This run uses the ASAP7 PDK with modified .lib files. The gates' delay, capacitance and power values were changed, so the results differ from those of the original ASAP7. The other PDK files (.lef, .gds, wire RC) are unchanged.

File: src/rtl/vect_pkg.sv
// Instruction fields, funct6/funct3 encodings and decode for the slide unit.
// SLDU_SLIDE1_EN adds vslide1up/vslide1down decode.
package vect_pkg;

   typedef struct packed {
      logic [5:0] funct6;
      logic       vm;
      logic [4:0] vs2;
      logic [4:0] vs1;
      logic [2:0] funct3;
      logic [4:0] vd;
      logic [6:0] opcode;
   } arithm_instr_t;

   localparam logic [6:0] OP_V = 7'b1010111;

   localparam logic [5:0] VADD_VREDSUM   = 6'b000000;
   localparam logic [5:0] VREDAND        = 6'b000001;
   localparam logic [5:0] VSUB_VREDOR    = 6'b000010;
   localparam logic [5:0] VRSUB_VREDXOR  = 6'b000011;
   localparam logic [5:0] VMINU_VREDMINU = 6'b000100;
   localparam logic [5:0] VMIN_VREDMIN   = 6'b000101;
   localparam logic [5:0] VMAXU_VREDMAXU = 6'b000110;
   localparam logic [5:0] VMAX_VREDMAX   = 6'b000111;
   localparam logic [5:0] VSLIDEUP       = 6'b001110;
   localparam logic [5:0] VSLIDEDOWN     = 6'b001111;
   localparam logic [5:0] VADC           = 6'b010000;

   localparam logic [2:0] OPIVV = 3'b000;
   localparam logic [2:0] OPFVV = 3'b001;
   localparam logic [2:0] OPMVV = 3'b010;
   localparam logic [2:0] OPIVI = 3'b011;
   localparam logic [2:0] OPIVX = 3'b100;
   localparam logic [2:0] OPFVF = 3'b101;
   localparam logic [2:0] OPMVX = 3'b110;

   typedef enum logic [2:0] {K_NOP, K_UP, K_DOWN, K_RED, K_MVXS, K_MVSX} op_kind_e;
   typedef enum logic [1:0] {S_IDLE, S_RUN, S_RED_WB} sldu_state_e;

   function automatic op_kind_e sldu_decode(arithm_instr_t ins);
      op_kind_e k;
      k = K_NOP;
      if (ins.opcode == OP_V) begin
         if ((ins.funct3 == OPIVX || ins.funct3 == OPIVI) && ins.funct6 == VSLIDEUP)
            k = K_UP;
         else if ((ins.funct3 == OPIVX || ins.funct3 == OPIVI) && ins.funct6 == VSLIDEDOWN)
            k = K_DOWN;
         else if (ins.funct3 == OPMVV && ins.funct6[5:3] == 3'b000)
            k = K_RED;
         else if (ins.funct3 == OPMVV && ins.funct6 == VADC)
            k = K_MVXS;
         else if (ins.funct3 == OPMVX && ins.funct6 == VADC)
            k = K_MVSX;
`ifdef SLDU_SLIDE1_EN
         else if (ins.funct3 == OPMVX && ins.funct6 == VSLIDEUP)
            k = K_UP;
         else if (ins.funct3 == OPMVX && ins.funct6 == VSLIDEDOWN)
            k = K_DOWN;
`endif
      end
      return k;
   endfunction

endpackage

File: src/rtl/sldu_red_alu.sv
// Combinational binary reduction operator; op is funct6[2:0] of the reduction.
module sldu_red_alu
   import vect_pkg::*;
#(
   parameter int DATA_WIDTH = 32
) (
   input  logic [2:0]            op_i,
   input  logic [DATA_WIDTH-1:0] a_i,
   input  logic [DATA_WIDTH-1:0] b_i,
   output logic [DATA_WIDTH-1:0] res_o
);

   always_comb begin
      res_o = a_i + b_i;
      case (op_i)
         VREDAND[2:0]:        res_o = a_i & b_i;
         VSUB_VREDOR[2:0]:    res_o = a_i | b_i;
         VRSUB_VREDXOR[2:0]:  res_o = a_i ^ b_i;
         VMINU_VREDMINU[2:0]: res_o = (a_i < b_i) ? a_i : b_i;
         VMIN_VREDMIN[2:0]:   res_o = ($signed(a_i) < $signed(b_i)) ? a_i : b_i;
         VMAXU_VREDMAXU[2:0]: res_o = (a_i > b_i) ? a_i : b_i;
         VMAX_VREDMAX[2:0]:   res_o = ($signed(a_i) > $signed(b_i)) ? a_i : b_i;
         default:             res_o = a_i + b_i;
      endcase
   end

endmodule

File: src/rtl/slide_unit.sv
// Cross-lane slide/reduction/move engine: one destination element per lane per RUN cycle.
// Defining SLDU_SLIDE1_EN enables vslide1up/vslide1down (scalar inserted at the slide edge).
module slide_unit
   import vect_pkg::*;
#(
   parameter  int DATA_WIDTH = 32,
   parameter  int LANES      = 4,
   parameter  int VLEN       = 512,
   localparam int ELEMS      = VLEN / (DATA_WIDTH * LANES),
   localparam int ELEM_B     = $clog2(ELEMS)
) (
   input  logic                        clk_i,
   input  logic                        resetn_i,
   input  logic                        req_i,
   input  logic [31:0]                 instr_i,
   output logic                        ready_o,
   input  logic [DATA_WIDTH-1:0]       rs1_rdata_i,
   output logic [DATA_WIDTH-1:0]       rd_wdata_o,
   output logic                        rd_wr_en_o,
   input  logic [LANES*DATA_WIDTH-1:0] lane_vs1_rdata_i,
   input  logic [LANES*DATA_WIDTH-1:0] lane_vs2_rdata_i,
   input  logic [31:0]                 lane_mask_rdata_i,
   output logic [LANES*DATA_WIDTH-1:0] lane_vd_wdata_o,
   output logic [LANES-1:0]            lane_vd_wr_en_o,
   output logic [LANES*ELEM_B-1:0]     lane_vs2_elem_sel_o,
   output logic [LANES*ELEM_B-1:0]     lane_vd_elem_sel_o
);

   localparam int VLMAX  = LANES * ELEMS;
   localparam int LANE_B = $clog2(LANES);
   localparam int IDX_B  = $clog2(VLMAX);
   localparam int IDXW   = DATA_WIDTH + 1;

   arithm_instr_t         ins;
   sldu_state_e           state_q;
   op_kind_e              kind_q;
   logic [ELEM_B-1:0]     k_q;
   logic [DATA_WIDTH-1:0] off_q, rs1_q, acc_q, acc_d;
   logic                  vm_q;
   logic [2:0]            red_op_q;
   logic [LANES-1:0]      red_act;
   logic                  last_k, multi;
`ifdef SLDU_SLIDE1_EN
   logic                  s1_d, s1_q;
   assign s1_d = (ins.funct3 == OPMVX) && (sldu_decode(ins) inside {K_UP, K_DOWN});
`endif

   assign ins     = instr_i;
   assign ready_o = (state_q == S_IDLE);
   assign last_k  = (k_q == ELEM_B'(ELEMS - 1));
   assign multi   = (kind_q inside {K_UP, K_DOWN, K_RED});

   always_ff @(posedge clk_i or negedge resetn_i) begin
      if (!resetn_i) begin
         state_q  <= S_IDLE;
         kind_q   <= K_NOP;
         k_q      <= '0;
         off_q    <= '0;
         rs1_q    <= '0;
         acc_q    <= '0;
         vm_q     <= 1'b1;
         red_op_q <= '0;
`ifdef SLDU_SLIDE1_EN
         s1_q     <= 1'b0;
`endif
      end else begin
         case (state_q)
            S_IDLE: if (req_i) begin
               kind_q   <= sldu_decode(ins);
               vm_q     <= ins.vm;
               red_op_q <= ins.funct6[2:0];
               rs1_q    <= rs1_rdata_i;
               off_q    <= rs1_rdata_i;
               k_q      <= '0;
               state_q  <= S_RUN;
`ifdef SLDU_SLIDE1_EN
               s1_q     <= s1_d;
               if (s1_d) off_q <= DATA_WIDTH'(1);
`endif
            end
            S_RUN: begin
               if (kind_q == K_RED) acc_q <= acc_d;
               if (multi && !last_k) begin
                  k_q <= k_q + 1'b1;
               end else begin
                  k_q     <= '0;
                  state_q <= (kind_q == K_RED) ? S_RED_WB : S_IDLE;
               end
            end
            S_RED_WB: state_q <= S_IDLE;
            default:  state_q <= S_IDLE;
         endcase
      end
   end

   // Lane l owns destination d = k*LANES + l; its source may sit in any lane.
   always_comb begin
      logic [IDXW-1:0]       d, s;
      logic                  src_ok, src_zero, act, we;
      logic [DATA_WIDTH-1:0] wd;
      lane_vd_wdata_o     = '0;
      lane_vd_wr_en_o     = '0;
      lane_vs2_elem_sel_o = '0;
      lane_vd_elem_sel_o  = '0;
      rd_wdata_o          = '0;
      rd_wr_en_o          = 1'b0;
      red_act             = '0;
      d = '0; s = '0; src_ok = 1'b0; src_zero = 1'b0; act = 1'b0; we = 1'b0; wd = '0;
      for (int l = 0; l < LANES; l++) begin
         d        = (IDXW'(k_q) << LANE_B) + IDXW'(l);
         act      = vm_q | lane_mask_rdata_i[d[IDX_B-1:0]];
         src_ok   = 1'b1;
         src_zero = 1'b0;
         if (kind_q == K_UP) begin
            src_ok = (d >= {1'b0, off_q});
            s      = d - {1'b0, off_q};
         end else begin
            s        = d + {1'b0, off_q};
            src_zero = (s >= IDXW'(VLMAX));
         end
         red_act[l] = act;
         if (state_q == S_RUN && (kind_q == K_UP || kind_q == K_DOWN)) begin
            wd = '0;
            if (src_ok && !src_zero) begin
               lane_vs2_elem_sel_o[s[LANE_B-1:0]*ELEM_B +: ELEM_B] = s[LANE_B +: ELEM_B];
               wd = lane_vs2_rdata_i[s[LANE_B-1:0]*DATA_WIDTH +: DATA_WIDTH];
            end
            we = act && src_ok;
`ifdef SLDU_SLIDE1_EN
            if (s1_q && kind_q == K_UP && d == '0) begin
               we = act;
               wd = rs1_q;
            end
            if (s1_q && kind_q == K_DOWN && d == IDXW'(VLMAX - 1)) wd = rs1_q;
`endif
            lane_vd_elem_sel_o[l*ELEM_B +: ELEM_B]   = k_q;
            lane_vd_wdata_o[l*DATA_WIDTH +: DATA_WIDTH] = wd;
            lane_vd_wr_en_o[l]                        = we;
         end
      end
      if (state_q == S_RUN) begin
         case (kind_q)
            K_RED: for (int l = 0; l < LANES; l++) lane_vs2_elem_sel_o[l*ELEM_B +: ELEM_B] = k_q;
            K_MVXS: begin
               rd_wdata_o = lane_vs2_rdata_i[DATA_WIDTH-1:0];
               rd_wr_en_o = 1'b1;
            end
            K_MVSX: begin
               lane_vd_wdata_o[DATA_WIDTH-1:0] = rs1_q;
               lane_vd_wr_en_o[0]              = 1'b1;
            end
            default: ;
         endcase
      end else if (state_q == S_RED_WB) begin
         lane_vd_wdata_o[DATA_WIDTH-1:0] = acc_q;
         lane_vd_wr_en_o[0]              = 1'b1;
      end
   end

   // Reduction chain folds lanes 0..LANES-1 in order; masked-off lanes pass through.
   for (genvar l = 0; l < LANES; l++) begin : g_red
      logic [DATA_WIDTH-1:0] a_in, alu_res, acc_out;
      if (l == 0) begin : g_first
         assign a_in = (k_q == '0) ? lane_vs1_rdata_i[DATA_WIDTH-1:0] : acc_q;
      end else begin : g_next
         assign a_in = g_red[l-1].acc_out;
      end
      sldu_red_alu #(.DATA_WIDTH(DATA_WIDTH)) u_alu (
         .op_i  (red_op_q),
         .a_i   (a_in),
         .b_i   (lane_vs2_rdata_i[l*DATA_WIDTH +: DATA_WIDTH]),
         .res_o (alu_res)
      );
      assign acc_out = red_act[l] ? alu_res : a_in;
   end
   assign acc_d = g_red[LANES-1].acc_out;

   logic unused_bits;
   assign unused_bits = ^{ins.vs2, ins.vs1, ins.vd, lane_mask_rdata_i[31:VLMAX],
                          lane_vs1_rdata_i[LANES*DATA_WIDTH-1:DATA_WIDTH]};

endmodule

File: config.mk
export PLATFORM = asap7
export DESIGN_NAME = slide_unit
export DESIGN_NICKNAME = d
export VERILOG_FILES = /design/src/rtl/vect_pkg.sv /design/src/rtl/sldu_red_alu.sv /design/src/rtl/slide_unit.sv
export SDC_FILE = /design/constraint.sdc
export NUM_CORES = 2
export LEC_CHECK = 0
export BUFFER_PORTS_ARGS = -buffer_cell BUFx2_ASAP7_75t_R
export CORE_ASPECT_RATIO = 0.5
export CORE_MARGIN = 1.5
export CORE_UTILIZATION = 45
export CORNER = TC
export CTS_CLUSTER_DIAMETER = 8
export CTS_CLUSTER_SIZE = 12
export DETAILED_ROUTE_END_ITERATION = 16
export PLACE_DENSITY = 0.77
export SYNTH_ARGS = -nofsm -noshare
export SYNTH_HDL_FRONTEND = slang
export SYNTH_HIERARCHICAL = 1
export SYNTH_MINIMUM_KEEP_SIZE = 0
export SYNTH_SLANG_ARGS = --single-unit
export TC_NLDM_LIB_FILES = /design/modified/asap7sc7p5t_AO_RVT_TT_nldm_211120.lib /design/modified/asap7sc7p5t_INVBUF_RVT_TT_nldm_220122.lib /design/modified/asap7sc7p5t_OA_RVT_TT_nldm_211120.lib /design/modified/asap7sc7p5t_SIMPLE_RVT_TT_nldm_211120.lib /design/modified/asap7sc7p5t_SEQ_RVT_TT_nldm_220123.lib
export TNS_END_PERCENT = 5
File: constraint.sdc
# times in ps, capacitances in fF
create_clock -name clk_i -period 5350 [get_ports clk_i]
set_input_delay 267.5 -clock clk_i [delete_from_list [all_inputs] [get_ports clk_i]]
set_output_delay 267.5 -clock clk_i [all_outputs]
set_load 10 [all_outputs]
File: asap7_excerpts/config.mk
# Some lines of asap7/config.mk
# The design's config.mk overrides what is set with ?=.
export DONT_USE_CELLS          = *x1p*_ASAP7* *xp*_ASAP7*
export DONT_USE_CELLS          += SDF* ICG*
export PLACE_DENSITY ?= 0.60
export MIN_ROUTING_LAYER       ?= M2
export MIN_CLK_ROUTING_LAYER   ?= M4
export MAX_ROUTING_LAYER       ?= M7
File: asap7_excerpts/tech.lef
# Some lines of asap7/lef/asap7_tech_1x_201209.lef
LAYER M2
  TYPE ROUTING ;
  DIRECTION HORIZONTAL ;
  WIDTH 0.018 ;
  PITCH 0.045 0.036 ;
END M2
LAYER M3
  TYPE ROUTING ;
  DIRECTION VERTICAL ;
  PITCH 0.036 ;
  WIDTH 0.018 ;
END M3
LAYER M4
  TYPE ROUTING ;
  DIRECTION HORIZONTAL ;
  PITCH 0.048 ;
  WIDTH 0.024 ;
END M4
LAYER M5
  TYPE ROUTING ;
  DIRECTION VERTICAL ;
  PITCH 0.048 ;
  WIDTH 0.024 ;
END M5
LAYER M6
  TYPE ROUTING ;
  DIRECTION HORIZONTAL ;
  PITCH 0.064 ;
  WIDTH 0.032 ;
END M6
LAYER M7
  TYPE ROUTING ;
  DIRECTION VERTICAL ;
  PITCH 0.064 ;
  WIDTH 0.032 ;
  TYPE ROUTING ;
  DIRECTION VERTICAL ;
END M7
# Some lines of asap7/lef/asap7sc7p5t_28_R_1x_220121a.lef
SITE asap7sc7p5t
  CLASS CORE ;
  SIZE 0.054 BY 0.270 ;
END asap7sc7p5t
File: asap7_excerpts/setRC.tcl
# Some lines of asap7/setRC.tcl
# Resistance in kohm and capacitance in fF, per um of wire. Final timing uses extracted values instead.
set_layer_rc -layer M2 -resistance 4.62311E-02 -capacitance 1.84542E-01
set_layer_rc -layer M3 -resistance 3.63251E-02 -capacitance 1.53955E-01
set_layer_rc -layer M4 -resistance 2.03083E-02 -capacitance 1.89434E-01
set_layer_rc -layer M5 -resistance 1.93005E-02 -capacitance 1.71593E-01
set_layer_rc -layer M6 -resistance 1.18619E-02 -capacitance 1.76146E-01
set_layer_rc -layer M7 -resistance 1.25311E-02 -capacitance 1.47030E-01
set_wire_rc -signal -resistance 3.23151E-02 -capacitance 1.73323E-01
set_wire_rc -clock -resistance 5.13971E-02 -capacitance 1.44549E-01
File: asap7_excerpts/modified/cells.lib
/* modified .lib (not the original values) */
/* Excerpt of the modified library that the flow read. Cells: for some kinds of gate, the type with
   the most total area after synthesis. Some cells of the worst setup path after synthesis are
   included. Some of that path's arcs have their delay table, with only the index points near the
   path's slews and loads. Of an arc's conditions, only those that set its delay on the path are
   kept. The other tables are samples, cut to their first index points. All files have the units and
   conditions of the first. Everything else is left out. */
/* /design/modified/asap7sc7p5t_AO_RVT_TT_nldm_211120.lib (modified) */
library (asap7sc7p5t_AO_RVT_TT_nldm_211120) {
  delay_model : table_lookup;
  capacitive_load_unit (1,ff);
  leakage_power_unit : "1pW";
  time_unit : "1ps";
  voltage_unit : "1V";
  nom_voltage : 0.7;
  lu_table_template (delay_template_7x7_x1) {
    variable_1 : input_net_transition;
    variable_2 : total_output_net_capacitance;
  }
  power_lut_template (power_template_7x7_x1) {
    variable_1 : input_transition_time;
    variable_2 : total_output_net_capacitance;
  }
  cell (AO21x1_ASAP7_75t_R) {
    area : 0.08748;
    leakage_power () {
      value : 80.0798;
    }
    pin (Y) {
      direction : output;
      function : "(A1 * A2) + (B)";
      max_capacitance : 46.08;
      internal_power () {
        related_pin : "B";
        when : "(!A1 * !A2)";
        rise_power (power_template_7x7_x1) {
          index_1 ("5, 10");
          index_2 ("0.72, 1.44");
          values ( \
            "0.109158, 0.113536", \
            "0.104665, 0.108796" \
          );
        }
      }
    }
    pin (A1) {
      direction : input;
      capacitance : 0.411459;
      rise_capacitance : 0.411459;
      fall_capacitance : 0.405134;
    }
    pin (A2) {
      direction : input;
      capacitance : 0.421815;
      rise_capacitance : 0.421815;
      fall_capacitance : 0.421511;
    }
    pin (B) {
      direction : input;
      capacitance : 0.422345;
      rise_capacitance : 0.417737;
      fall_capacitance : 0.422345;
    }
  }
  cell (AOI21x1_ASAP7_75t_R) {
    area : 0.11664;
    pin (Y) {
      direction : output;
      function : "(!A1 * !B) + (!A2 * !B)";
      max_capacitance : 23.04;
      timing () {
        related_pin : "B";
        timing_sense : negative_unate;
        timing_type : combinational;
        when : "(A1 * !A2)";
        cell_rise (delay_template_7x7_x1) {
          index_1 ("20, 40");
          index_2 ("0.36, 0.72, 1.44");
          values ( \
            "16.7387, 19.0472, 22.9416", \
            "21.5521, 24.5376, 29.8141" \
          );
        }
      }
    }
    pin (A1) {
      direction : input;
      capacitance : 0.823265;
      rise_capacitance : 0.813134;
      fall_capacitance : 0.823265;
    }
    pin (A2) {
      direction : input;
      capacitance : 0.712834;
      rise_capacitance : 0.712834;
      fall_capacitance : 0.712224;
    }
    pin (B) {
      direction : input;
      capacitance : 0.839434;
      rise_capacitance : 0.839434;
      fall_capacitance : 0.837976;
    }
  }
}
/* /design/modified/asap7sc7p5t_INVBUF_RVT_TT_nldm_220122.lib (modified) */
library (asap7sc7p5t_INVBUF_RVT_TT_nldm_211120) {
  lu_table_template (delay_template_7x7_x1) {
    variable_1 : input_net_transition;
    variable_2 : total_output_net_capacitance;
  }
  power_lut_template (power_template_7x7_x1) {
    variable_1 : input_transition_time;
    variable_2 : total_output_net_capacitance;
  }
  cell (BUFx2_ASAP7_75t_R) {
    area : 0.0729;
    leakage_power () {
      value : 80.4913;
    }
    pin (Y) {
      direction : output;
      function : "A";
      max_capacitance : 92.16;
      timing () {
        related_pin : "A";
        timing_sense : positive_unate;
        timing_type : combinational;
        cell_fall (delay_template_7x7_x1) {
          index_1 ("10, 20, 40");
          index_2 ("2.88, 5.76, 11.52");
          values ( \
            "28.7986, 35.3252, 47.3268", \
            "33.2557, 39.6992, 51.8273", \
            "41.4428, 47.9951, 60.045" \
          );
        }
      }
      internal_power () {
        related_pin : "A";
        rise_power (power_template_7x7_x1) {
          index_1 ("5, 10");
          index_2 ("1.44, 2.88, 5.76");
          values ( \
            "0.118179, 0.123831, 0.128934", \
            "0.115701, 0.120883, 0.126662" \
          );
        }
      }
    }
    pin (A) {
      direction : input;
      capacitance : 0.534279;
      rise_capacitance : 0.534279;
      fall_capacitance : 0.53423;
    }
  }
  cell (INVx1_ASAP7_75t_R) {
    area : 0.04374;
    leakage_power () {
      value : 33.2532;
    }
    pin (Y) {
      direction : output;
      function : "!A";
      max_capacitance : 46.08;
      timing () {
        related_pin : "A";
        timing_sense : negative_unate;
        timing_type : combinational;
        cell_rise (delay_template_7x7_x1) {
          index_1 ("5, 10, 20");
          index_2 ("0.72, 1.44");
          values ( \
            "9.04837, 12.892", \
            "11.3962, 15.2168", \
            "15.1871, 20.0019" \
          );
        }
      }
    }
    pin (A) {
      direction : input;
      capacitance : 0.539337;
      rise_capacitance : 0.539337;
      fall_capacitance : 0.539093;
    }
  }
}
/* /design/modified/asap7sc7p5t_OA_RVT_TT_nldm_211120.lib (modified) */
library (asap7sc7p5t_OA_RVT_TT_nldm_211120) {
  lu_table_template (delay_template_7x7_x1) {
    variable_1 : input_net_transition;
    variable_2 : total_output_net_capacitance;
  }
  cell (OA211x2_ASAP7_75t_R) {
    area : 0.11664;
    leakage_power () {
      value : 117.25;
    }
    pin (Y) {
      direction : output;
      function : "(A1 * B * C) + (A2 * B * C)";
      max_capacitance : 92.16;
    }
    pin (A1) {
      direction : input;
      capacitance : 0.395355;
      rise_capacitance : 0.39133;
      fall_capacitance : 0.395355;
    }
    pin (A2) {
      direction : input;
      capacitance : 0.418695;
      rise_capacitance : 0.418487;
      fall_capacitance : 0.418695;
    }
    pin (B) {
      direction : input;
      capacitance : 0.318988;
      rise_capacitance : 0.318988;
      fall_capacitance : 0.313915;
    }
    pin (C) {
      direction : input;
      capacitance : 0.327608;
      rise_capacitance : 0.327608;
      fall_capacitance : 0.320643;
    }
  }
  cell (OA31x2_ASAP7_75t_R) {
    area : 0.2187;
    pin (Y) {
      direction : output;
      function : "(A1 * B1) + (A2 * B1) + (A3 * B1)";
      max_capacitance : 92.16;
      timing () {
        related_pin : "A1";
        timing_sense : positive_unate;
        timing_type : combinational;
        cell_fall (delay_template_7x7_x1) {
          index_1 ("10, 20");
          index_2 ("1.44, 2.88, 5.76");
          values ( \
            "45.977, 52.3548, 62.8205", \
            "49.6328, 55.9915, 66.465" \
          );
        }
      }
    }
    pin (A1) {
      direction : input;
      capacitance : 0.714222;
      rise_capacitance : 0.701106;
      fall_capacitance : 0.714222;
    }
    pin (A2) {
      direction : input;
      capacitance : 0.717917;
      rise_capacitance : 0.706114;
      fall_capacitance : 0.717917;
    }
    pin (A3) {
      direction : input;
      capacitance : 0.861548;
      rise_capacitance : 0.861548;
      fall_capacitance : 0.860358;
    }
    pin (B1) {
      direction : input;
      capacitance : 0.406458;
      rise_capacitance : 0.406458;
      fall_capacitance : 0.40018;
    }
  }
}
/* /design/modified/asap7sc7p5t_SIMPLE_RVT_TT_nldm_211120.lib (modified) */
library (asap7sc7p5t_SIMPLE_RVT_TT_nldm_211120) {
  lu_table_template (delay_template_7x7_x1) {
    variable_1 : input_net_transition;
    variable_2 : total_output_net_capacitance;
  }
  power_lut_template (power_template_7x7_x1) {
    variable_1 : input_transition_time;
    variable_2 : total_output_net_capacitance;
  }
  cell (AND2x2_ASAP7_75t_R) {
    area : 0.08748;
    leakage_power () {
      value : 106.348;
    }
    pin (Y) {
      direction : output;
      function : "(A * B)";
      max_capacitance : 92.16;
      timing () {
        related_pin : "A";
        timing_sense : positive_unate;
        timing_type : combinational;
        cell_rise (delay_template_7x7_x1) {
          index_1 ("5, 10");
          index_2 ("1.44, 2.88, 5.76");
          values ( \
            "21.3875, 25.3314, 32.1834", \
            "22.7207, 26.6527, 33.5311" \
          );
        }
      }
      internal_power () {
        related_pin : "B";
        rise_power (power_template_7x7_x1) {
          index_1 ("5, 10");
          index_2 ("1.44, 2.88");
          values ( \
            "0.136576, 0.142759", \
            "0.133938, 0.140053" \
          );
        }
      }
    }
    pin (A) {
      direction : input;
      capacitance : 0.386661;
      rise_capacitance : 0.386661;
      fall_capacitance : 0.376082;
    }
    pin (B) {
      direction : input;
      capacitance : 0.421058;
      rise_capacitance : 0.42082;
      fall_capacitance : 0.421058;
    }
  }
  cell (MAJx2_ASAP7_75t_R) {
    area : 0.13122;
    leakage_power () {
      value : 106.186;
    }
    pin (Y) {
      direction : output;
      function : "(A * B) + (A * C) + (B * C)";
      max_capacitance : 92.16;
      timing () {
        related_pin : "A";
        timing_sense : positive_unate;
        timing_type : combinational;
        cell_rise (delay_template_7x7_x1) {
          index_1 ("5, 10");
          index_2 ("1.44, 2.88, 5.76");
          values ( \
            "21.3704, 25.1625, 31.6012", \
            "22.8251, 26.6096, 33.048" \
          );
        }
      }
    }
    pin (A) {
      direction : input;
      capacitance : 0.501999;
      rise_capacitance : 0.501693;
      fall_capacitance : 0.501999;
    }
    pin (B) {
      direction : input;
      capacitance : 0.947276;
      rise_capacitance : 0.939767;
      fall_capacitance : 0.947276;
    }
    pin (C) {
      direction : input;
      capacitance : 0.805568;
      rise_capacitance : 0.805568;
      fall_capacitance : 0.80487;
    }
  }
  cell (NAND2x1_ASAP7_75t_R) {
    area : 0.08748;
    leakage_power () {
      value : 54.7413;
    }
    pin (Y) {
      direction : output;
      function : "(!A) + (!B)";
      max_capacitance : 46.08;
      timing () {
        related_pin : "A";
        timing_sense : negative_unate;
        timing_type : combinational;
        cell_fall (delay_template_7x7_x1) {
          index_1 ("10, 20");
          index_2 ("0.72, 1.44, 2.88");
          values ( \
            "15.6859, 19.4743, 26.8922", \
            "18.9333, 23.3908, 31.3061" \
          );
        }
      }
    }
    pin (A) {
      direction : input;
      capacitance : 0.970379;
      rise_capacitance : 0.970379;
      fall_capacitance : 0.934892;
    }
    pin (B) {
      direction : input;
      capacitance : 0.970524;
      rise_capacitance : 0.969066;
      fall_capacitance : 0.970524;
    }
  }
  cell (NOR2x1_ASAP7_75t_R) {
    area : 0.08748;
    leakage_power () {
      value : 50.0583;
    }
    pin (Y) {
      direction : output;
      function : "(!A * !B)";
      max_capacitance : 46.08;
      timing () {
        related_pin : "A";
        timing_sense : negative_unate;
        timing_type : combinational;
        cell_rise (delay_template_7x7_x1) {
          index_1 ("5, 10, 20");
          index_2 ("0.72, 1.44, 2.88");
          values ( \
            "15.9534, 20.7761, 30.2768", \
            "18.538, 23.3987, 32.9488", \
            "22.6415, 28.0503, 37.6517" \
          );
        }
      }
    }
    pin (A) {
      direction : input;
      capacitance : 0.981333;
      rise_capacitance : 0.944468;
      fall_capacitance : 0.981333;
    }
    pin (B) {
      direction : input;
      capacitance : 0.996836;
      rise_capacitance : 0.996836;
      fall_capacitance : 0.994416;
    }
  }
  cell (OR3x1_ASAP7_75t_R) {
    area : 0.08748;
    leakage_power () {
      value : 101.75;
    }
    pin (Y) {
      direction : output;
      function : "(A) + (B) + (C)";
      max_capacitance : 46.08;
    }
    pin (A) {
      direction : input;
      capacitance : 0.526443;
      rise_capacitance : 0.526443;
      fall_capacitance : 0.524577;
    }
    pin (B) {
      direction : input;
      capacitance : 0.492225;
      rise_capacitance : 0.482151;
      fall_capacitance : 0.492225;
    }
    pin (C) {
      direction : input;
      capacitance : 0.49248;
      rise_capacitance : 0.481466;
      fall_capacitance : 0.49248;
    }
  }
  cell (OR3x2_ASAP7_75t_R) {
    area : 0.10206;
    pin (Y) {
      direction : output;
      function : "(A) + (B) + (C)";
      max_capacitance : 92.16;
      timing () {
        related_pin : "C";
        timing_sense : positive_unate;
        timing_type : combinational;
        cell_fall (delay_template_7x7_x1) {
          index_1 ("20, 40, 80");
          index_2 ("2.88, 5.76");
          values ( \
            "44.8896, 51.9166", \
            "49.0033, 56.0136", \
            "55.5611, 62.7976" \
          );
        }
      }
    }
    pin (A) {
      direction : input;
      capacitance : 0.526399;
      rise_capacitance : 0.526399;
      fall_capacitance : 0.525738;
    }
    pin (B) {
      direction : input;
      capacitance : 0.49049;
      rise_capacitance : 0.480369;
      fall_capacitance : 0.49049;
    }
    pin (C) {
      direction : input;
      capacitance : 0.516618;
      rise_capacitance : 0.506317;
      fall_capacitance : 0.516618;
    }
  }
  cell (TIEHIx1_ASAP7_75t_R) {
    area : 0.04374;
    leakage_power () {
      value : 0.455953;
    }
    pin (H) {
      direction : output;
      function : "1";
    }
  }
  cell (XNOR2x2_ASAP7_75t_R) {
    area : 0.16038;
    leakage_power () {
      value : 227.076;
    }
    pin (Y) {
      direction : output;
      function : "(A * B) + (!A * !B)";
      max_capacitance : 92.16;
      timing () {
        related_pin : "B";
        timing_sense : positive_unate;
        timing_type : combinational;
        when : "A";
        cell_fall (delay_template_7x7_x1) {
          index_1 ("10, 20");
          index_2 ("1.44, 2.88");
          values ( \
            "29.8585, 33.806", \
            "32.5058, 36.4602" \
          );
        }
      }
    }
    pin (A) {
      direction : input;
      capacitance : 0.768397;
      rise_capacitance : 0.76503;
      fall_capacitance : 0.768397;
    }
    pin (B) {
      direction : input;
      capacitance : 0.742875;
      rise_capacitance : 0.742875;
      fall_capacitance : 0.660258;
    }
  }
}
/* /design/modified/asap7sc7p5t_SEQ_RVT_TT_nldm_220123.lib (modified) */
library (asap7sc7p5t_SEQ_RVT_TT_nldm_220123) {
  lu_table_template (delay_template_7x7) {
    variable_1 : input_net_transition;
    variable_2 : total_output_net_capacitance;
  }
  cell (DFFASRHQNx1_ASAP7_75t_R) {
    area : 0.37908;
    leakage_power () {
      value : 141.392;
    }
    pin (QN) {
      direction : output;
      function : "IQN";
      max_capacitance : 46.08;
      timing () {
        related_pin : "CLK";
        timing_sense : non_unate;
        timing_type : rising_edge;
        cell_rise (delay_template_7x7) {
          index_1 ("5, 10");
          index_2 ("0.72, 1.44, 2.88");
          values ( \
            "52.3117, 57.6021, 66.3016", \
            "54.0709, 59.3595, 68.065" \
          );
        }
      }
    }
    pin (CLK) {
      direction : input;
      capacitance : 0.449012;
      rise_capacitance : 0.449012;
      fall_capacitance : 0.447263;
    }
    pin (D) {
      direction : input;
      capacitance : 0.544829;
      rise_capacitance : 0.544829;
      fall_capacitance : 0.541992;
    }
    pin (RESETN) {
      direction : input;
      capacitance : 0.717596;
      rise_capacitance : 0.717596;
      fall_capacitance : 0.715204;
    }
    pin (SETN) {
      direction : input;
      capacitance : 1.04707;
      rise_capacitance : 1.04492;
      fall_capacitance : 1.04707;
    }
    ff (IQN,IQNN) {
      clear : "!SETN";
      clocked_on : "CLK";
      next_state : "!D";
      preset : "!RESETN";
    }
  }
}
# results with the modified .lib
* After elaboration in Yosys (flattened, before gate mapping)
Cells that the tools add are included.
** Cells by class
- Add/subtract/negate cells :: 20
- Magnitude comparators :: 28
- Equality and inequality tests :: 25
- Shift-type cells :: 12
- Mux-type cells :: 94
- Bitwise gates (word level) :: 17
- Reduce and logical (&&, ||, !) cells :: 31
** Operator list (count)
- $mux W32 :: 34
- $pmux W32 S7 :: 4
- $shiftx A128 B8 Y32 :: 4
- $gt A32 B32 Y1 :: 8
- $lt A32 B32 Y1 :: 8
- $neg A3 Y34 :: 4
- $shift A2 B34 Y8 const A :: 4
- $shiftx A2 B34 Y8 :: 4
- $ge A33 B5 Y1 const B :: 4
- $add A32 B32 Y32 :: 4
- $and A32 B32 Y32 :: 4
- $or A32 B32 Y32 :: 4
- $xor A32 B32 Y32 :: 4
- $add A5 B32 Y33 :: 3
- $ge A5 B32 Y1 :: 3
- $mux W8 :: 10
- $add A4 B32 Y33 :: 1
- $ge A4 B32 Y1 :: 1
- $bwmux W8 :: 3
- $eq A3 B3 Y1 const B :: 8
- $lt A4 B6 Y1 const B :: 4
- $mux W1 :: 21
- $eq A3 B2 Y1 const B :: 6
- $mux W3 :: 6
- 26 further kinds :: 71
** Word-level totals
- Bits in registers :: 75
- Input port bits :: 355

* Logic depth before layout (Yosys ltp)
- Depth in word-level cells :: 18
- Depth in mapped cells :: 67
- Depth with buffers taken out :: 53

* By module
Netlist, hierarchy kept.
** Modules (own cells, without submodules)
- sldu_red_alu :: times used 4, cells each 830, area an instance 85.497 sq um
- slide_unit :: times used 1, cells each 2179, area an instance 218.875 sq um

* Worst setup path before layout
No wires, ideal clock.
- Path type :: input to register
- From :: input lane_vs1_rdata_i[1]
- To :: register acc_q[30]
- Setup time :: 28.8 ps
- Data arrival time :: 2602.8 ps
- Data required time :: 5321.2 ps
- Slack :: 2718.4 ps
- Stages on the path :: 58
- Path buffers :: 11
- Cell sequence :: AO21x1 > BUFx2 > BUFx6f > OA31x2 > OA21x2 > OA211x2 > OA211x2 > OA21x2 > OA21x2 > OR3x2 > OA22x2 > AO221x1 > BUFx3 > AO21x1 > BUFx2 > BUFx6f > OA31x2 > OA21x2 > [... 22 more ...] > AOI21x1 > INVx1 > BUFx6f > AND2x2 > FAx1 > OA31x2 > AO211x2 > AO21x1 > NAND2x1 > OA211x2 > AO221x1 > XNOR2x2 > OAI21x1 > AO221x1 > BUFx2 > NAND2x1 > OA211x2 > AOI21x1
** On the way
- Cells in the longest elaborated chain, start to end :: 17
- Elaborated cells on any way between the ends :: 57
- Classes of those cells :: 4 x add/sub; 16 x order compare; 25 x mux; 12 x bitwise
** RTL lines
- from (decl) :: RTL line slide_unit.sv:20 : input logic [LANES*DATA_WIDTH-1:0] lane_vs1_rdata_i,
- $mux W32 (*) :: RTL line slide_unit.sv:164 : assign a_in = (k_q == '0) ? lane_vs1_rdata_i[DATA_WIDTH-1:0] : acc_q;
- net g_red[0].a_in[1] :: RTL line slide_unit.sv:162 : logic [DATA_WIDTH-1:0] a_in, alu_res, acc_out;
- $gt A32 B32 Y1 (tied with other cells) :: RTL line sldu_red_alu.sv:22 : VMAX_VREDMAX[2:0]: res_o = ($signed(a_i) > $signed(b_i)) ? a_i : b_i;
- $mux W32 (on tied branches)
- $pmux W32 S7 (*) :: RTL line sldu_red_alu.sv:15 : case (op_i)
- net g_red[0].alu_res[0] :: RTL line slide_unit.sv:162
- $mux W32 (*) :: RTL line slide_unit.sv:174 : assign acc_out = red_act[l] ? alu_res : a_in;
- net g_red[0].acc_out[0] :: RTL line slide_unit.sv:162
- [... 3 more ...]
- net g_red[1].alu_res[0] :: RTL line slide_unit.sv:162
- [... 1 more ...]
- net g_red[1].acc_out[0] :: RTL line slide_unit.sv:162
- [... 3 more ...]
- net g_red[2].alu_res[0] :: RTL line slide_unit.sv:162
- $mux W32 (*) :: RTL line slide_unit.sv:174
- net g_red[2].acc_out[0] :: RTL line slide_unit.sv:162
- $gt A32 B32 Y1 (tied with other cells) :: RTL line sldu_red_alu.sv:22
- $mux W32 (on tied branches)
- $pmux W32 S7 (*) :: RTL line sldu_red_alu.sv:15
- net g_red[3].alu_res[30] :: RTL line slide_unit.sv:162
- $mux W32 (*) :: RTL line slide_unit.sv:174
- to (signal assigned) :: RTL line slide_unit.sv:60 : acc_q <= '0;
- to (signal assigned) :: RTL line slide_unit.sv:82 : if (kind_q == K_RED) acc_q <= acc_d;
- to (decl) :: RTL line slide_unit.sv:38 : logic [DATA_WIDTH-1:0] off_q, rs1_q, acc_q, acc_d;
The timed path passes the listed nets; every way through them passes the cells marked *.
A chain may end at the register's enable or synchronous reset.

* Worst setup path in the final report
- From :: register k_q[0]
- To :: register acc_q[1]
** On the way
- Cells in the longest elaborated chain, start to end :: 18
- Elaborated cells on any way between the ends :: 73
- Classes of those cells :: 7 x add/sub; 16 x order compare; 33 x mux; 16 x bitwise; 1 x reduce/logical
** RTL lines
- from (decl) :: RTL line slide_unit.sv:37 : logic [ELEM_B-1:0] k_q;
- from (signal assigned) :: RTL line slide_unit.sv:84 : k_q <= k_q + 1'b1;
- $logic_not A2 Y1 (*) :: RTL line slide_unit.sv:164
- $mux W32 (*) :: RTL line slide_unit.sv:164
- $gt A32 B32 Y1 (tied with other cells) :: RTL line sldu_red_alu.sv:22
- $mux W32 (on tied branches)
- $pmux W32 S7 (*) :: RTL line sldu_red_alu.sv:15
- net g_red[0].alu_res[1] :: RTL line slide_unit.sv:162
- $mux W32 (*) :: RTL line slide_unit.sv:174
- $gt A32 B32 Y1 (tied with other cells) :: RTL line sldu_red_alu.sv:22
- [... 2 more ...]
- net g_red[1].alu_res[5] :: RTL line slide_unit.sv:162
- [... 4 more ...]
- net g_red[2].alu_res[1] :: RTL line slide_unit.sv:162
- $mux W32 (*) :: RTL line slide_unit.sv:174
- net g_red[2].acc_out[1] :: RTL line slide_unit.sv:162
- $gt A32 B32 Y1 (tied with other cells) :: RTL line sldu_red_alu.sv:22
- $mux W32 (on tied branches)
- $pmux W32 S7 (*) :: RTL line sldu_red_alu.sv:15
- net g_red[3].alu_res[1] :: RTL line slide_unit.sv:162
- $mux W32 (*) :: RTL line slide_unit.sv:174
The timed path passes the listed nets; every way through them passes the cells marked *. The select of a mux whose other input is x is not followed.

* Cells and area after synthesis, for the excerpt's cell types
** Instances and area
- AO21x1 :: count 695, total area 60.799 sq um
- BUFx2 :: count 732, total area 53.363 sq um
- AND2x2 :: count 533, total area 46.627 sq um
- OA211x2 :: count 378, total area 44.090 sq um
- XNOR2x2 :: count 179, total area 28.708 sq um
- DFFASRHQNx1 :: count 75, total area 28.431 sq um
- NAND2x1 :: count 296, total area 25.894 sq um
- INVx1 :: count 465, total area 20.339 sq um
- MAJx2 :: count 128, total area 16.796 sq um
- AOI21x1 :: count 142, total area 16.563 sq um
- NOR2x1 :: count 169, total area 14.784 sq um
- OR3x1 :: count 163, total area 14.259 sq um
- OA31x2 :: count 19, total area 4.155 sq um
- OR3x2 :: count 4, total area 0.408 sq um
- TIEHIx1 :: count 1, total area 0.044 sq um
- types not in the excerpt (32) :: count 1520, total area 185.603 sq um
- total :: count 5499, total area 560.863 sq um

* Cell delays on the worst setup path before layout
No wires, ideal clock.
** Launch
- Path type :: input to register
- Arrival at the input port :: 267.5 ps
** Arc by arc
- AO21x1 :: timing arc A1 -> Y, edges fall -> fall, input slew 0.0 ps, load capacitance 0.53 fF, cell delay 22.3 ps, output arrival 289.8 ps
- BUFx2 :: timing arc A -> Y, edges fall -> fall, input slew 11.4 ps, load capacitance 3.16 fF, cell delay 30.1 ps, output arrival 319.9 ps
- BUFx6f :: timing arc A -> Y, edges fall -> fall, input slew 18.9 ps, load capacitance 5.26 fF, cell delay 28.2 ps, output arrival 348.1 ps
- OA31x2 :: timing arc A1 -> Y, edges fall -> fall, input slew 13.4 ps, load capacitance 0.97 fF, cell delay 45.1 ps, output arrival 393.2 ps
- OA21x2 :: timing arc A2 -> Y, edges fall -> fall, input slew 21.1 ps, load capacitance 0.42 fF, cell delay 47.1 ps, output arrival 440.3 ps
- OA211x2 :: timing arc A2 -> Y, edges fall -> fall, input slew 14.4 ps, load capacitance 0.42 fF, cell delay 56.4 ps, output arrival 496.7 ps
- OA211x2 :: timing arc A2 -> Y, edges fall -> fall, input slew 21.8 ps, load capacitance 1.66 fF, cell delay 66.6 ps, output arrival 563.3 ps
- OA21x2 :: timing arc A2 -> Y, edges fall -> fall, input slew 29.4 ps, load capacitance 0.97 fF, cell delay 53.9 ps, output arrival 617.2 ps
- OA21x2 :: timing arc A2 -> Y, edges fall -> fall, input slew 18.2 ps, load capacitance 2.50 fF, cell delay 54.5 ps, output arrival 671.7 ps
- OR3x2 :: timing arc C -> Y, edges fall -> fall, input slew 26.9 ps, load capacitance 3.68 fF, cell delay 48.3 ps, output arrival 719.9 ps
- OA22x2 :: timing arc A1 -> Y, edges fall -> fall, input slew 24.0 ps, load capacitance 0.36 fF, cell delay 48.2 ps, output arrival 768.1 ps
- AO221x1 :: timing arc C -> Y, edges fall -> fall, input slew 15.2 ps, load capacitance 0.63 fF, cell delay 40.2 ps, output arrival 808.3 ps
- [... 34 more ...]
- AO211x2 :: timing arc A2 -> Y, edges rise -> rise, input slew 31.8 ps, load capacitance 1.81 fF, cell delay 43.2 ps, output arrival 2216.1 ps
- AO21x1 :: timing arc A2 -> Y, edges rise -> rise, input slew 19.3 ps, load capacitance 0.97 fF, cell delay 28.4 ps, output arrival 2244.4 ps
- NAND2x1 :: timing arc A -> Y, edges rise -> fall, input slew 17.4 ps, load capacitance 2.37 fF, cell delay 27.4 ps, output arrival 2271.8 ps
- OA211x2 :: timing arc A1 -> Y, edges fall -> fall, input slew 40.6 ps, load capacitance 1.17 fF, cell delay 71.3 ps, output arrival 2343.1 ps
- AO221x1 :: timing arc B1 -> Y, edges fall -> fall, input slew 26.4 ps, load capacitance 0.66 fF, cell delay 41.4 ps, output arrival 2384.5 ps
- XNOR2x2 :: timing arc B -> Y, edges fall -> fall, input slew 15.1 ps, load capacitance 1.24 fF, cell delay 30.7 ps, output arrival 2415.2 ps
- OAI21x1 :: timing arc A1 -> Y, edges fall -> rise, input slew 12.3 ps, load capacitance 0.38 fF, cell delay 20.2 ps, output arrival 2435.4 ps
- AO221x1 :: timing arc B1 -> Y, edges rise -> rise, input slew 32.0 ps, load capacitance 0.53 fF, cell delay 38.5 ps, output arrival 2473.9 ps
- BUFx2 :: timing arc A -> Y, edges rise -> rise, input slew 15.6 ps, load capacitance 0.97 fF, cell delay 24.4 ps, output arrival 2498.3 ps
- NAND2x1 :: timing arc A -> Y, edges rise -> fall, input slew 11.0 ps, load capacitance 0.31 fF, cell delay 13.8 ps, output arrival 2512.1 ps
- OA211x2 :: timing arc B -> Y, edges fall -> fall, input slew 23.6 ps, load capacitance 0.84 fF, cell delay 71.7 ps, output arrival 2583.8 ps
- AOI21x1 :: timing arc B -> Y, edges fall -> rise, input slew 24.3 ps, load capacitance 0.54 fF, cell delay 19.0 ps, output arrival 2602.8 ps
** At the end point
- Data arrival time :: 2602.8 ps
- Data required time :: 5321.2 ps
- Slack :: 2718.4 ps

# results with the modified .lib
==> impl_metrics.toml <==
[logic_synthesis]
ys_dominant_reg_cell = "DFFASRHQNx1"
yosys.area.top_type = "AO21x1"
synth_area_per_cell_um2 = 0.102
synth_cell_type_count = 47
ys_top_cells_by_area = "AO21x1, BUFx2, AND2x2, OA211x2, XNOR2x2"
syn_area_um2 = 561
yosysWarnings = 36
syn-instance-count = 5499
async_flop_share = 1.00
ys_seq_elements = 75
synth_top_area_share = 0.108
yosysSeqAreaShare = 0.0507

[placement]
dpl.hpwl_mm = 14.3
place_area_um2 = 547
port-buffer-count = 409
gp_congestion = 0.666

[grt]
overflow = 0
grt_max_degree = 115
track_usage = 0.143
grt_pass1_wl_mm = 26.4
grt_pass1_vias = 43700

[setup_path]
critPathLaunch = "k_q[0]"
start_kind = "flip-flop"
slowest_stage = "OR4x1"
crit_family = "compound AO/OA/AOI/OAI gates"
cp-end-kind = "flip-flop"
cp_data_arrival_time_ps = 3149
cp_num_buf_inv = 4
critPathKind = "reg2reg"
slowest_delay_ps = 114
worstPathRequired_ps = 5402
crit_path_frequent_cell = "OA211x2"
reg2reg_from = "k_q[0]"
worstPathMaxFanout = 46

[die]
rows = 92
core-area_um2 = 1240
die_w_um = 52.9
fp.dieH_um = 28.0
fp.dieArea_um2 = 1480
start_util = 0.453
ioPinCount = 537

[clock_tree]
cts_resized = 0
cts_sinks = 75
cts_root_buf = "BUFx16f"
clk_latency_ps = 66
cts.clk_slew.worst_paths_ps = 15
cts_hold_repair.buffers = 0
htree_levels = 3
clk_path_buf_depth = 2
cts_made_buffers = 9
post-cts-setup-buffer-count = 0
cts_tree = "built"

[job]
max-cap-violations = 0

[sta]
post-route-min-period_ps = 3097
rsz0062_at_grt = "no"
fin_worst_skew_ps = 7.98
hold_slack_ps = 65.9
hold_viol = 0
finalMaxSlewViolations = 0
slew_headroom = 0.139
tns_ps = 0
fmax_mhz = 323
tightest_slew_ps = 276
fin_crit_sh = 0.579
setup_viol = 0

[min_path]
hp-class = "reg2reg"
holdCritStartpoint = "acc_q[13]"

[layout]
fin_nets = 5630
final_area_um2 = 551
syn_to_final_growth_pct = -1.78
final_layout_size_suffix_gt1_frac = 0.432
fillCellCount = 6391
seq_area_um2 = 28.4
multi_input_area_um2 = 454
n_antenna_cell = 0

[drt]
wl_per_cell_um = 3.42
wl_m4_mm = 3.58
ant_nets = 0
routed_wl_mm = 18.8
num_vias = 54000
wl_m3_mm = 8.61
dr.pass1.iters = 5
post-route-drc-count = 0
m2_length_mm = 5.19
drt_first_iter_violations = 1812
drt-vias-per-instance = 9.82

[power]
power.leakage_nw = 332
peakVddDrop_mv = 0.311
p_per_area_nw_per_um2 = 631
total_power_uw = 348

[status]
outcome = "completed"
==> cells by family after synthesis <==
family                   after synthesis  synth area share
flip-flops                            75            0.0507
XOR/XNOR                             304            0.0869
adder cells (fa/ha/maj)              139            0.0340
buffers and inverters               1249             0.140
AND/OR/NAND/NOR                     1786             0.289
other                                  1         0.0000780
AO/OA/AOI/OAI                       1945             0.399
==> worst register-to-register path: cells and delay by family, from the launching register on <==
family,cells,stage delay [ps]
AO/OA/AOI/OAI,33,1968
XOR/XNOR,2,143
buffers and inverters,4,271
flip-flops,1,55
AND/OR/NAND/NOR,10,648
==> layout make-up <==
type / count / share of cell area
clock buffer: 10 / 0.00582
clock inverter: 6 / 0.00124
inverter: 477 / 0.0384
multi-input combinational: 4174 / 0.823
sequential: 75 / 0.0516
tap: 231 / 0.0122
tie: 75 / 0.00596
timing repair buffer: 452 / 0.0613
==> sequential cells by signal, indices dropped and copies added, names as in the netlist <==
signal and flops:
acc_q 32, k_q 2, kind_q 3, red_op_q 3, rs1_q 32, state_q 2, vm_q 1
==> report_power, final <==
part	switching, mW	internal, mW
sequential	0.00392	0.0161
clock	0.00838	0.00928
combinational	0.156	0.154
total	0.168	0.179
==> cell usage after synthesis (4+ instances only) <==
library cell    n
BUFx2         732
INVx1         465
NOR3x1         19
OR5x1          27
BUFx6f         14
OR4x2           4
OR4x1         108
AOI22x1        16
BUFx3          24
AOI211x1       27
OA22x2         13
AO32x1         98
OAI22x1         9
AND2x2        533
AO221x1       162
AND4x1         37
XOR2x2        125
AO31x2         28
INVx2          12
AO21x1        695
OA31x2         19
OAI21x1        72
AO22x1         64
FAx1           11
AO211x2        17
OR2x2         160
AND3x1        233
DFFASRHQNx1    75
NAND2x1       296
MAJx2         128
AO222x2        16
OR3x1         163
OR3x2           4
NOR2x1        169
AND5x1         22
OA21x2        142
AOI21x1       142
OA222x2        44
NAND3x1         9
XNOR2x2       179
OA211x2       378
==> worst paths after layout <==
kind                             endpoint  slack (ps)  depth (start not counted)
worst max-delay path             acc_q[1]        2253                         49
worst min register to register  acc_q[13]          66                          1
worst max register to register   acc_q[1]        2253                         49
min in group asynchronous        acc_q[3]         212                          1
max in group asynchronous            vm_q        4982                          2
worst min-delay path            acc_q[13]          66                          1
==> metrics by stage <==
| step | setup slack [ps] | std cells | util |
|---|---|---|---|
| after floorplan | 2718 | 5573 | - |
| after global placement | 2352 | 5484 | 0.441 |
| after detailed placement | 2337 | 5484 | 0.441 |
| after CTS | 2335 | 5500 | 0.444 |
| after global routing | 2210 | 5500 | 0.444 |
| final | 2253 | 5500 | 0.444 |
==> cell usage in the layout (no fill, tap or decap), drive strengths merged, types with 17 or more instances in the layout <==
| master | netlist | routed |
|---|---|---|
| OAI21 | 72 | 72 |
| NOR2 | 169 | 169 |
| INV | 477 | 483 |
| NAND2 | 296 | 296 |
| OR5 | 27 | 27 |
| AO31 | 28 | 28 |
| BUF | 772 | 462 |
| TIEHI | 1 | 75 |
| OA211 | 378 | 378 |
| OR3 | 167 | 167 |
| AO21 | 695 | 695 |
| OR4 | 112 | 112 |
| AND3 | 233 | 233 |
| AO211 | 17 | 17 |
| AOI211 | 27 | 27 |
| XOR2 | 125 | 125 |
| AO221 | 162 | 162 |
| NOR3 | 19 | 19 |
| OA222 | 44 | 44 |
| OA21 | 142 | 142 |
| OA31 | 19 | 19 |
| AND2 | 535 | 535 |
| AO32 | 98 | 98 |
| XNOR2 | 179 | 179 |
| AND4 | 37 | 37 |
| AOI21 | 142 | 142 |
| MAJ | 128 | 128 |
| AND5 | 22 | 22 |
| OR2 | 160 | 160 |
| DFFASRHQN | 75 | 75 |
| AO22 | 64 | 64 |
==> metal layers <==
metal  track usage  share of wire  vias up
M5          0.0593          0.073       28
M1               -              -    18900
M3           0.278           0.46     6154
M7         0.00175         0.0014        -
M4          0.0569           0.19      929
M6               0        0.00090        6
M2           0.302           0.28    28000
No activity file was read; power rests on OpenSTA's default activity.
